### config.mk
export PLATFORM = ihp-sg13g2
export DESIGN_NAME = spi_param_scheduler_flat
export DESIGN_NICKNAME = d
export VERILOG_FILES = /design/src/rtl/spi_param_scheduler_if.sv /design/src/rtl/spi_param_scheduler.sv /design/src/flat_wrapper.sv
export SDC_FILE = /design/constraint.sdc
export NUM_CORES = 1
export LEC_CHECK = 0
export ABC_AREA = 1
export ABC_CLOCK_PERIOD_IN_PS = 5000
export BUFFER_PORTS_ARGS = -buffer_cell sg13g2_buf_2
export CAP_MARGIN = 20
export CORE_ASPECT_RATIO = 1.4
export CORE_MARGIN = 17
export CORE_UTILIZATION = 56
export CTS_CLUSTER_SIZE = 8
export DETAILED_ROUTE_END_ITERATION = 8
export MAX_ROUTING_LAYER = Metal4
export PLACE_DENSITY = 0.87
export SLEW_MARGIN = 0
export SYNTH_ARGS = -nofsm -noshare
export SYNTH_HDL_FRONTEND = slang
export SYNTH_SLANG_ARGS = --single-unit
### constraint.sdc
create_clock -name clock -period 5 [get_ports clock]
set_input_delay 0.25 -clock clock [delete_from_list [all_inputs] [get_ports clock]]
set_output_delay 0.25 -clock clock [all_outputs]
set_load 0.02 [all_outputs]
### src/rtl/spi_param_scheduler_if.sv
// spi_param_scheduler_if: parameter-write handshake (addr, data, we from master; ready from slave)
interface spi_param_scheduler_if;
  logic [3:0] param_addr;
  logic [11:0] param_data;
  logic param_we;
  logic param_ready;
  modport master(output param_addr, param_data, param_we, input param_ready);
  modport slave(input param_addr, param_data, param_we, output param_ready);
endinterface

### src/rtl/spi_param_scheduler.sv
// spi_param_scheduler: syncs SPI word strobe, decodes [15:12] addr / [11:0] value, issues one parameter write at a time, keeps shadow regs (ports: clock, reset async high, word_in, word_strobe, param handshake if, param_bus, dropped_count, err_count, link_timeout; optional watchdog under PARAM_WATCHDOG_EN)
module spi_param_scheduler #(
  parameter int NUM_REGS = 8,
  parameter int WDOG_CYCLES = 1000000
) (
  input  logic clock,
  input  logic reset,
  input  logic [15:0] word_in,
  input  logic word_strobe,
  spi_param_scheduler_if.master param,
  output logic [NUM_REGS*12-1:0] param_bus,
  output logic [7:0] dropped_count,
  output logic [7:0] err_count,
  output logic link_timeout
);
  typedef enum logic {IDLE, ISSUE} state_t;
  state_t state, state_next;
  logic s1, s2, s3, strobe_edge, valid, accept, hs, wd_fire;
  assign strobe_edge = s2 & ~s3;
  assign valid = {1'b0, word_in[15:12]} < 5'(NUM_REGS);
  assign accept = state == IDLE && strobe_edge && valid;
  assign hs = param.param_we & param.param_ready;
  always_ff @(posedge clock or posedge reset) begin
    if (reset) begin
      {s1, s2, s3} <= 3'b000;
      state <= IDLE;
    end else begin
      {s1, s2, s3} <= {word_strobe, s1, s2};
      state <= state_next;
    end
  end
  always_comb begin
    state_next = state == IDLE ? (accept ? ISSUE : IDLE) : (param.param_ready ? IDLE : ISSUE);
    param.param_we = state == ISSUE;
  end
  // the addr/data outputs are the hold register; never reloaded while a write is pending
  always_ff @(posedge clock or posedge reset) begin
    if (reset) begin
      param.param_addr <= 4'd0;
      param.param_data <= 12'd0;
    end else if (accept) begin
      param.param_addr <= word_in[15:12];
      param.param_data <= word_in[11:0];
    end
  end
  always_ff @(posedge clock or posedge reset) begin
    if (reset) begin
      dropped_count <= 8'd0;
      err_count <= 8'd0;
    end else begin
      if (strobe_edge && state == ISSUE && dropped_count != 8'hff) dropped_count <= dropped_count + 8'd1;
      if (strobe_edge && state == IDLE && !valid && err_count != 8'hff) err_count <= err_count + 8'd1;
    end
  end
  always_ff @(posedge clock or posedge reset) begin
    if (reset) param_bus <= '0;
    else if (wd_fire) param_bus <= '0;
    else if (hs)
      for (int i = 0; i < NUM_REGS; i++)
        if (param.param_addr == 4'(i)) param_bus[i*12+:12] <= param.param_data;
  end
`ifdef PARAM_WATCHDOG_EN
  localparam int WW = $clog2(WDOG_CYCLES + 1);
  logic [WW-1:0] wd_cnt;
  // a handshake in the expiry cycle wins: the write lands and the link stays up
  assign wd_fire = !link_timeout && !hs && wd_cnt == WW'(WDOG_CYCLES - 1);
  always_ff @(posedge clock or posedge reset) begin
    if (reset) begin
      wd_cnt <= '0;
      link_timeout <= 1'b0;
    end else if (hs) begin
      wd_cnt <= '0;
      link_timeout <= 1'b0;
    end else if (!link_timeout) begin
      wd_cnt <= wd_cnt + 1'b1;
      link_timeout <= wd_fire;
    end
  end
`else
  assign wd_fire = 1'b0;
  assign link_timeout = 1'b0;
  if (WDOG_CYCLES < 1) begin : g_wdog_invalid
  end
`endif
endmodule

### src/flat_wrapper.sv
// flat-port wrapper written by rule: the top's interface ports become plain ports
module spi_param_scheduler_flat 
#(
  parameter int NUM_REGS = 8,
  parameter int WDOG_CYCLES = 1000000
)
  (clock, reset, word_in, word_strobe, param_bus, dropped_count, err_count, link_timeout, param_param_addr, param_param_data, param_param_we, param_param_ready);
  spi_param_scheduler_if param_i ();
  input  logic clock;
  input  logic reset;
  input  logic [15:0] word_in;
  input  logic word_strobe;
  output logic [NUM_REGS*12-1:0] param_bus;
  output logic [7:0] dropped_count;
  output logic [7:0] err_count;
  output logic link_timeout;
  output wire logic [$bits(param_i.param_addr)-1:0] param_param_addr;
  output wire logic [$bits(param_i.param_data)-1:0] param_param_data;
  output wire logic [$bits(param_i.param_we)-1:0] param_param_we;
  input wire logic [$bits(param_i.param_ready)-1:0] param_param_ready;
  assign param_param_addr = param_i.param_addr;
  assign param_param_data = param_i.param_data;
  assign param_param_we = param_i.param_we;
  assign param_i.param_ready = param_param_ready;
  spi_param_scheduler #(.NUM_REGS(NUM_REGS), .WDOG_CYCLES(WDOG_CYCLES)) u_core (.clock(clock), .reset(reset), .word_in(word_in), .word_strobe(word_strobe), .param(param_i), .param_bus(param_bus), .dropped_count(dropped_count), .err_count(err_count), .link_timeout(link_timeout));
endmodule
# Yosys cells after proc, flatten, opt, wreduce, memory -nomap -nowiden
# Cells that the tools add are included.
# op_classes
n_addsub	2
magnitude_cmp	1
eq_ne	9
n_mux	3
bitwise_logic	4
reduce_logical	16
# op_table
cell	n
$add 8x1->8 const B	2
$eq 4x3->1 const B	4
$ne 8x8->1 const B	2
$reduce_and 2->1	8
$eq 4x2->1 const B	2
$logic_and 1x1->1	6
$eq 4x1->1 const B	1
$logic_not 4->1	1
$lt 4x4->1 const B	1
$mux 1	3
$and 1x1->1	2
$not 1->1	2
$logic_not 1->1	1
# word_totals
register_bits	132
out_inout_bits	130
wordCells	51

# Logic depth before layout (Yosys ltp)
# Gate-level depths: netlist of the first run.
# depth
ltp_word	6
depth_mapped	7
mapped_depth_nobuf	7

# Least setup slack after synthesis of the first run
# Ideal clock, no wire load.
# synth_path
path_type	register to register
from	register u_core.err_count[0]
to	register u_core.err_count[5]
setup_time_ps	119
arrival_time_ps	1094
t_required_ps	4881
path_slack_ps	3788
stages_incl_launch_ff	7
n_path_buf	0
synth_period_minus_slack_ps	1212
path_cell_list	dfrbpq_1 > nand3_1 > nor3_2 > nand4_1 > nand2_2 > nand2_1 > nand2_1
# synth_between
elab_chain_len	2
# synth_lines
element	line	text
start: declaration	spi_param_scheduler.sv:13	output logic [7:0] err_count,
start signal: assignment	spi_param_scheduler.sv:52	if (strobe_edge && state == IDLE && !valid && err_count != 8'hff) err_count <= err_count + 8'd1;
parallel branches: the longest is 2 deep, another holds $add 8x1->8	n/a	
# Several ways; the timed one is not identified.
# A chain may end at the register's enable or synchronous reset.

# Worst setup path in the final report of the first run
# layout_path
from	register u_core.state, in the netlist u_core.param.param_we
to	register u_core.param_bus[6]
# layout_between
elab_chain_len	2
# layout_lines
element	line	text
start: declaration	spi_param_scheduler.sv:17	state_t state, state_next;
start signal: assignment	spi_param_scheduler.sv:29	state <= state_next;
$and 1x1->1	spi_param_scheduler.sv:22	assign hs = param.param_we & param.param_ready;
$reduce_and 2->1 (no line)	n/a	
end signal: indexed assignment	spi_param_scheduler.sv:60	if (param.param_addr == 4'(i)) param_bus[i*12+:12] <= param.param_data;
end: declaration	spi_param_scheduler.sv:11	output logic [NUM_REGS*12-1:0] param_bus,
# Every way passes these cells.

==> results of run 1 <==
-- stage by stage --
| stage | hold slack (ns) | total power, W | instances |
|---|---|---|---|
| 3_5_place_dp | 0.1978 | 0.002874 | 681 |
| 5_1_grt | 0.04471 | 0.004346 | 735 |
| 3_3_place_gp | 0.1882 | 0.002835 | 681 |
| 6_report | 0.06215 | 0.004200 | 735 |
| 2_1_floorplan | 0.1836 | 0.002452 | 490 |
| 4_1_cts | 0.04001 | 0.004213 | 735 |
-- cell type report --
cell class | instances | area (µm²) | area share, %
clock inverters | 4 | 21.77 | 0.1731
flip-flops and latches | 132 | 6467 | 51.41
multi-input cells | 310 | 2616 | 20.80
tie cells | 1 | 7.258 | 0.05770
repair buffers | 212 | 1816 | 14.44
inverters | 27 | 147.0 | 1.168
clock buffers | 49 | 1504 | 11.96
-- layout by cell type (no fill, tap or decap) --
master	n
buf_1	63
nand2b_1	1
and2_1	1
tielo	1
dfrbpq_1	132
xor2_1	4
nor3_2	2
dlygate4sd3_1	1
nand2_2	2
buf_2	148
xnor2_1	3
inv_1	31
nor3_1	8
mux2_1	1
or2_1	2
nand4_1	2
a21oi_1	18
nor2_1	16
nand3_1	18
nor2b_1	4
o21ai_1	98
buf_8	33
nand2_1	130
buf_16	16
-- power by group through the flow --
stage	logic, W	clock network, W	registers [W]
after floorplan	0.000205	0	0.00225
after CTS	0.000808	0.00133	0.00207
after global routing	0.000863	0.00139	0.00210
after detailed placement	0.000798	0	0.00208
after global placement	0.000768	0	0.00207
final	0.000799	0.00133	0.00207
-- logic make-up after synthesis --
logic type	count (synthesis)	share of synthesized area [%]
flops	132	68.92
other cells	1	0.07735
xor+xnor	7	1.083
simple gates	186	15.39
buf+inv	47	3.114
mux	1	0.1934
compound gates	116	11.22
-- synthesized netlist by cell type, types with 3 or more instances --
cell / n / share of area (%)
nor2_1: 16 / 1.2
xnor2_1: 3 / 0.46
nor2b_1: 4 / 0.39
nand3_1: 18 / 1.7
dfrbpq_1: 132 / 69
xor2_1: 4 / 0.62
nor3_1: 8 / 0.77
nand2_1: 130 / 10
inv_1: 27 / 1.6
a21oi_1: 18 / 1.7
o21ai_1: 98 / 9.5
buf_1: 20 / 1.5
-- path summary, 6_finish.rpt --
| path | from | cells past startpoint | endpoint |
|---|---|---|---|
| setup reg to reg | u_core.param.param_we | 8 | u_core.param_bus[6] |
| hold reg to reg | u_core.s1 | 0 | u_core.s2 |
| min in group asynchronous | reset | 2 | u_core.s1 |
| max in group asynchronous | reset | 7 | u_core.param_bus[6] |
| setup / recovery | u_core.param.param_we | 8 | u_core.param_bus[6] |
| hold / removal | param_param_ready | 2 | u_core.param.param_we |
-- per-layer routing --
| layer | wire length (µm) | part of all wire [%] | vias to the layer above |
|---|---|---|---|
| Metal1 | - | - | 2223 |
| Metal2 | 12030 | 54 | 2067 |
| Metal3 | 8648 | 39 | 145 |
| Metal4 | 1420 | 6.4 | 0 |
| Metal5 | 0 | 0 | - |
-- state kept, by name, indices dropped and copies added (netlist names) --
signal,cells
u_core.param.param_we,1
u_core.param.param_addr,4
u_core.param.param_data,12
u_core.param_bus,96
u_core.dropped_count,8
u_core.s2,1
u_core.err_count,8
u_core.s1,1
u_core.s3,1
-- what timing repair did --
item,in CTS,in global routing
gates resized for setup,0,0
hold endpoints to repair,1,0
hold buffers,1,0
-- critical path, delay by kind of cell, from the launching register on --
| family | cells | cell delay, ns |
|---|---|---|
| simple gates | 4 | 0.57 |
| buf+inv | 3 | 0.49 |
| flops | 1 | 0.21 |
| compound gates | 1 | 0.06 |
==> summary.md, run 1 <==
| Metric | Value |
|---|---|
| Status | finished with violations |
| Failing checks | fanout limit |
| DRT iter0 DRCs | 310 |
| Yosys warning count | 1 |
| CTS max path bufs | 3 |
| Startpoint types | flop |
| Switching share of total power | 24.81% |
| Clock share of power | 31.6% |
| Share of layout cells above drive strength 1 | 27.35% |
| Slowest CP cell | dfrbpq_1 |
| Vias in the first global route | 4,455 |
| Clock latency on the worst-skew pair | 0.36 ns |
| Top FF cell, synth | dfrbpq_1 |
| Reg clk slew, reported paths | 0.02 ns |
| VDD IR max | 7061 µV |
| Post-layout util | 76.35% |
| Total GRT Usage | 15.60% |
| Tightest Pin Transition | 0.3619 ns |
| Nets@finish | 753 |
| GRT overflow | 0 |
| Dpl ws | 3.374 ns |
| Slew Viols, Final | 0 |
| Cell area after synthesis | 9382 µm² |
| DP HPWL | 16,580 µm |
| Metal3 usage in global routing | 15.45% |
| Hold Fails Final Rpt | 0 |
| Remaining DRCs | 0 |
| Chip width | 143.4 µm |
| Die Area | 26,840 µm² |
| I/O pin count | 150 |
| First-pass iteration count of the detailed router | 4 |
| Standard-cell rows | 40 |
| Pleak | 354.1 nW |
| Mapped Cells | 490 |
| Hold crit path type | in2reg |
| P per Cell Area | 333.9 nW/µm² |
| CTS tree | built |
| Core region area | 16,470 µm² |
| Combinational fraction of design power | 19.0% |
| Max_slew headroom | 85.57% |
| Final instance area | 12,580 µm² |
| Die H | 187.2 µm |
| H-tree depth | 5 |
| Total Wirelength | 22,100 µm |
| Initial cell density of the core | 56.95% |
| ANT cells | 0 |
| Total number of vias | 4,435 |
| Top achievable clock speed | 0.6834 GHz |
| First-pass GRT wire length | 33,060 µm |
| Vias per cell | 6.034 |
| Final GP Congestion | 0.7057 |
| Busiest grt layer | Metal2 |
| MaxCap Viol Count | 0 |
| Register area share after synthesis | 68.92% |
| Worst-path fanout max | 8 |
| Initial antenna violation count | 0 |
| DR WL/cell | 30.07 µm |
| Largest net degree at the start of global routing | 17 |
| Critical path, cell by cell | nand2_1 -> nor3_1 -> nand2_1 -> buf_1 -> buf_1 -> buf_1 -> nand2_1 -> o21ai_1 |
| ANT nets after route | 0 |
| Crit end category | flop |
| Fin crit share | 29.27% |
| Sequential power share | 49.3% |
| Post-synth cell types | 20 |
| Crit path kind | reg2reg |
| I/O Buffers | 148 |
| Clock skew | 0.008066 ns |
| Area added between synthesis and finish | 34.07% |
| Net Switching | 0.001042 W |
| CTS sink count | 132 |
| Root buf cell | buf_8 |
| Mean Syn Cell Area | 19.15 µm² |
| Post-DP Area | 11,040 µm² |
| Worst Path Arrival | 1.69 ns |
| Max-fanout violation count | 1 |
| Syn Nets | 510 |
| Number of setup buffers added after CTS | 0 |
| RSZ-0062 raised after global routing | false |
| Total negative slack | 0 ns |
| Grt Metal4 use | 0.5494% |
| R2R Setup Slk | 3.54 ns |
| CP required | 5.23 ns |
| Synth Register Bits | 132 |
| TritonCTS Buffers | 49 |
| Final WS setup | 3.537 ns |
| Final min period | 1.463 ns |
| CP max stage delay | 0.21 ns |
| Final setup viols | 0 |
| P_int | 0.003157 W |
| Grt Metal2 use | 30.85% |
| # Taps | 0 |
| Fill cells | 650 |
Power figures use the tool's default switching activity.
==> run 2, diff against run 1 <==
ABC_CLOCK_PERIOD_IN_PS = 1300   (was 5000)
CORE_UTILIZATION = 47   (was 56)
PLACE_DENSITY = 0.77   (was 0.87)
clock period = 1.3 ns   (was 5 ns; I/O delays follow)
==> run 2 against run 1 <==
- die area up 15%
- utilization down 9.1 points
- combinational power rose to 3.9 times the previous value
- fmax up 26%
- clock skew about the same
- critical path type unchanged
- flip-flop and latch count unchanged
- the run still ends with fanout limit unresolved
- critical path depth down 3
- first-iteration DRC count down 20%
- clock power rose to 3.8 times the previous value
- largest power group unchanged
==> summary.md, run 2 (same netlist as run 1, synthesis figures left out) <==
| Metric | Value |
|---|---|
| ANT cells | 0 (unchanged) |
| CP required | 1.52 ns (-3.71 ns) |
| Final GP Congestion | 0.6831 (-3.2%) |
| Remaining DRCs | 0 (unchanged) |
| Largest net degree at the start of global routing | 17 (unchanged) |
| Hold Fails Final Rpt | 0 (unchanged) |
| Total negative slack | 0 ns (unchanged) |
| Vias in the first global route | 4,474 (+0.43%) |
| DRT iter0 DRCs | 248 (-20%) |
| Crit end category | flop |
| Final instance area | 13,010 µm² (+3.4%) |
| VDD IR max | 22,710 µV (+220%) |
| Wl on Metal2 | 12,570 µm (+4.5%) |
| # Taps | 0 (unchanged) |
| Hold crit path type | in2async |
| MaxCap Viol Count | 0 (unchanged) |
| Nets@finish | 789 (+4.8%) |
| Largest Register | u_core.param_bus |
| CTS resizes | 0 (unchanged) |
| Root buf cell | buf_8 |
| Tightest Pin Transition | 0.3945 ns (+0.03260 ns) |
| Area added between synthesis and finish | 38.70% |
| Standard-cell rows | 43 (+7.5%) |
| Total number of vias | 4,515 (+1.8%) |
| Failing checks | fanout limit |
| Slew Viols, Final | 0 (unchanged) |
| Clock skew | 0.008399 ns (+0.0003335 ns) |
| GRT overflow | 0 (unchanged) |
| Status | finished with violations |
| I/O Buffers | 148 (unchanged) |
| CTS sink count | 132 (unchanged) |
| Final min period | 1.160 ns (-0.3028 ns) |
| Reg clk slew, reported paths | 0.02 ns (about the same) |
| ANT nets after route | 0 (unchanged) |
| Share of layout cells above drive strength 1 | 26.72% (-0.63 points) |
| Worst-path fanout max | 8 (unchanged) |
| Startpoint types | flop |
| Clock latency on the worst-skew pair | 0.36 ns (about the same) |
| DR WL/cell | 29.13 µm (-3.1%) |
| RSZ-0062 raised after global routing | false |
| Initial antenna violation count | 0 (unchanged) |
| First-pass iteration count of the detailed router | 4 (unchanged) |
| Vias per cell | 5.856 (-2.9%) |
| Most frequent cells in the layout | 151 x buf_2, 132 x dfrbpq_1, 130 x nand2_1 |
| Total Wirelength | 22,460 µm (+1.6%) |
| Die Area | 30,860 µm² (+15%) |
| Top achievable clock speed | 0.8617 GHz (+26%) |
| Fin crit share | 89.27% (+60 points) |
| Core region area | 19,350 µm² (+17%) |
| Final setup viols | 0 (unchanged) |
| I/O pin count | 150 (unchanged) |
| Hold_buf cts | 18 (+17) |
| TritonCTS Buffers | 49 (unchanged) |
| Metal4 wire length | 944 µm (-34%) |
| Worst Path Arrival | 1.38 ns (-0.31 ns) |
| Pleak | 506.8 nW (+43%) |
| Commonest non-fill, non-tap cell in the layout | buf_2 |
| First-pass GRT wire length | 33,480 µm (+1.3%) |
| Die H | 201.2 µm (+7.5%) |
| Initial cell density of the core | 48.49% (-8.5 points) |
| Number of setup buffers added after CTS | 0 (unchanged) |
| Crit path kind | reg2reg |
| Post-DP Area | 11,190 µm² (+1.4%) |
| H-tree depth | 5 (unchanged) |
| P per Cell Area | 1240 nW/µm² (+270%) |
| CTS tree | built |
| Max_slew headroom | 84.27% (-1.3 points) |
| Regs by FF count | u_core.param_bus (96), u_core.param.param_data (12) |
| Max-fanout violation count | 1 (unchanged) |
| Max reg flops | 96 (unchanged) |
| Metal3 wire len | 8947 µm (+3.5%) |
| Total GRT Usage | 13.71% (-1.9 points) |
| CTS max path bufs | 3 (unchanged) |
| DP HPWL | 16,940 µm (+2.2%) |
| Chip width | 153.4 µm (+7.0%) |
run 2: cell type report:
class	instances	area (µm²)
clock inverter	4	21.77
tie	1	7.258
clock buffer	49	1504
inverter	27	152.4
multi-input combinational	310	2616
fill	894	6336
sequential	132	6467
timing repair buffer	248	2244
run 2: path summary, 6_finish.rpt:
| check | slack (ns) | depth (start not counted) | from | end |
|---|---|---|---|---|
| worst max-delay path | 0.14 | 5 | u_core.param.param_we | u_core.param_bus[25] |
| worst min-delay path | 0.07 | 3 | reset | u_core.param.param_data[11] |
| worst max register to register | 0.14 | 5 | u_core.param.param_we | u_core.param_bus[25] |
| worst min register to register | 0.19 | 0 | u_core.s1 | u_core.s2 |
| max in group asynchronous | 0.89 | 4 | reset | u_core.param_bus[53] |
| min in group clock | 0.18 | 2 | word_strobe | u_core.s1 |
run 2: power by group:
group | total (W) | internal, W | switching [W]
clock | 0.00510 | 0.00365 | 0.00145
sequential | 0.00794 | 0.00738 | 0.000566
combinational | 0.00309 | 0.00115 | 0.00193
run 2: layer usage:
| metal | share of wire [%] | global-route usage (%) | up-vias |
|---|---|---|---|
| Metal1 | - | - | 2289 |
| Metal3 | 40 | 13.50 | 136 |
| Metal5 | 0 | - | - |
| Metal2 | 56 | 27.69 | 2090 |
| Metal4 | 4.2 | 0.01504 | 0 |
run 2: worst max-delay path, cell delays in order, from the launching register on:
cell and delay, ns:
dfrbpq_1 0.20, nand2_1 0.13, nor3_1 0.14, nand2_1 0.23
buf_1 0.19, o21ai_1 0.12
run 2: stage by stage:
step                      cells  setup WS (ns)  utilization, %  hold WS, ns  total power (W)
after floorplan             490        0.08765               -      0.09723         0.009392
after global placement      700         0.1900           57.85       0.1674          0.01093
after detailed placement    700         0.1732           57.85       0.1690          0.01105
after CTS                   771         0.1197           67.25      0.06426          0.01622
after global routing        771        0.01384           67.25      0.07602          0.01673
final                       771         0.1396           67.25      0.07321          0.01613
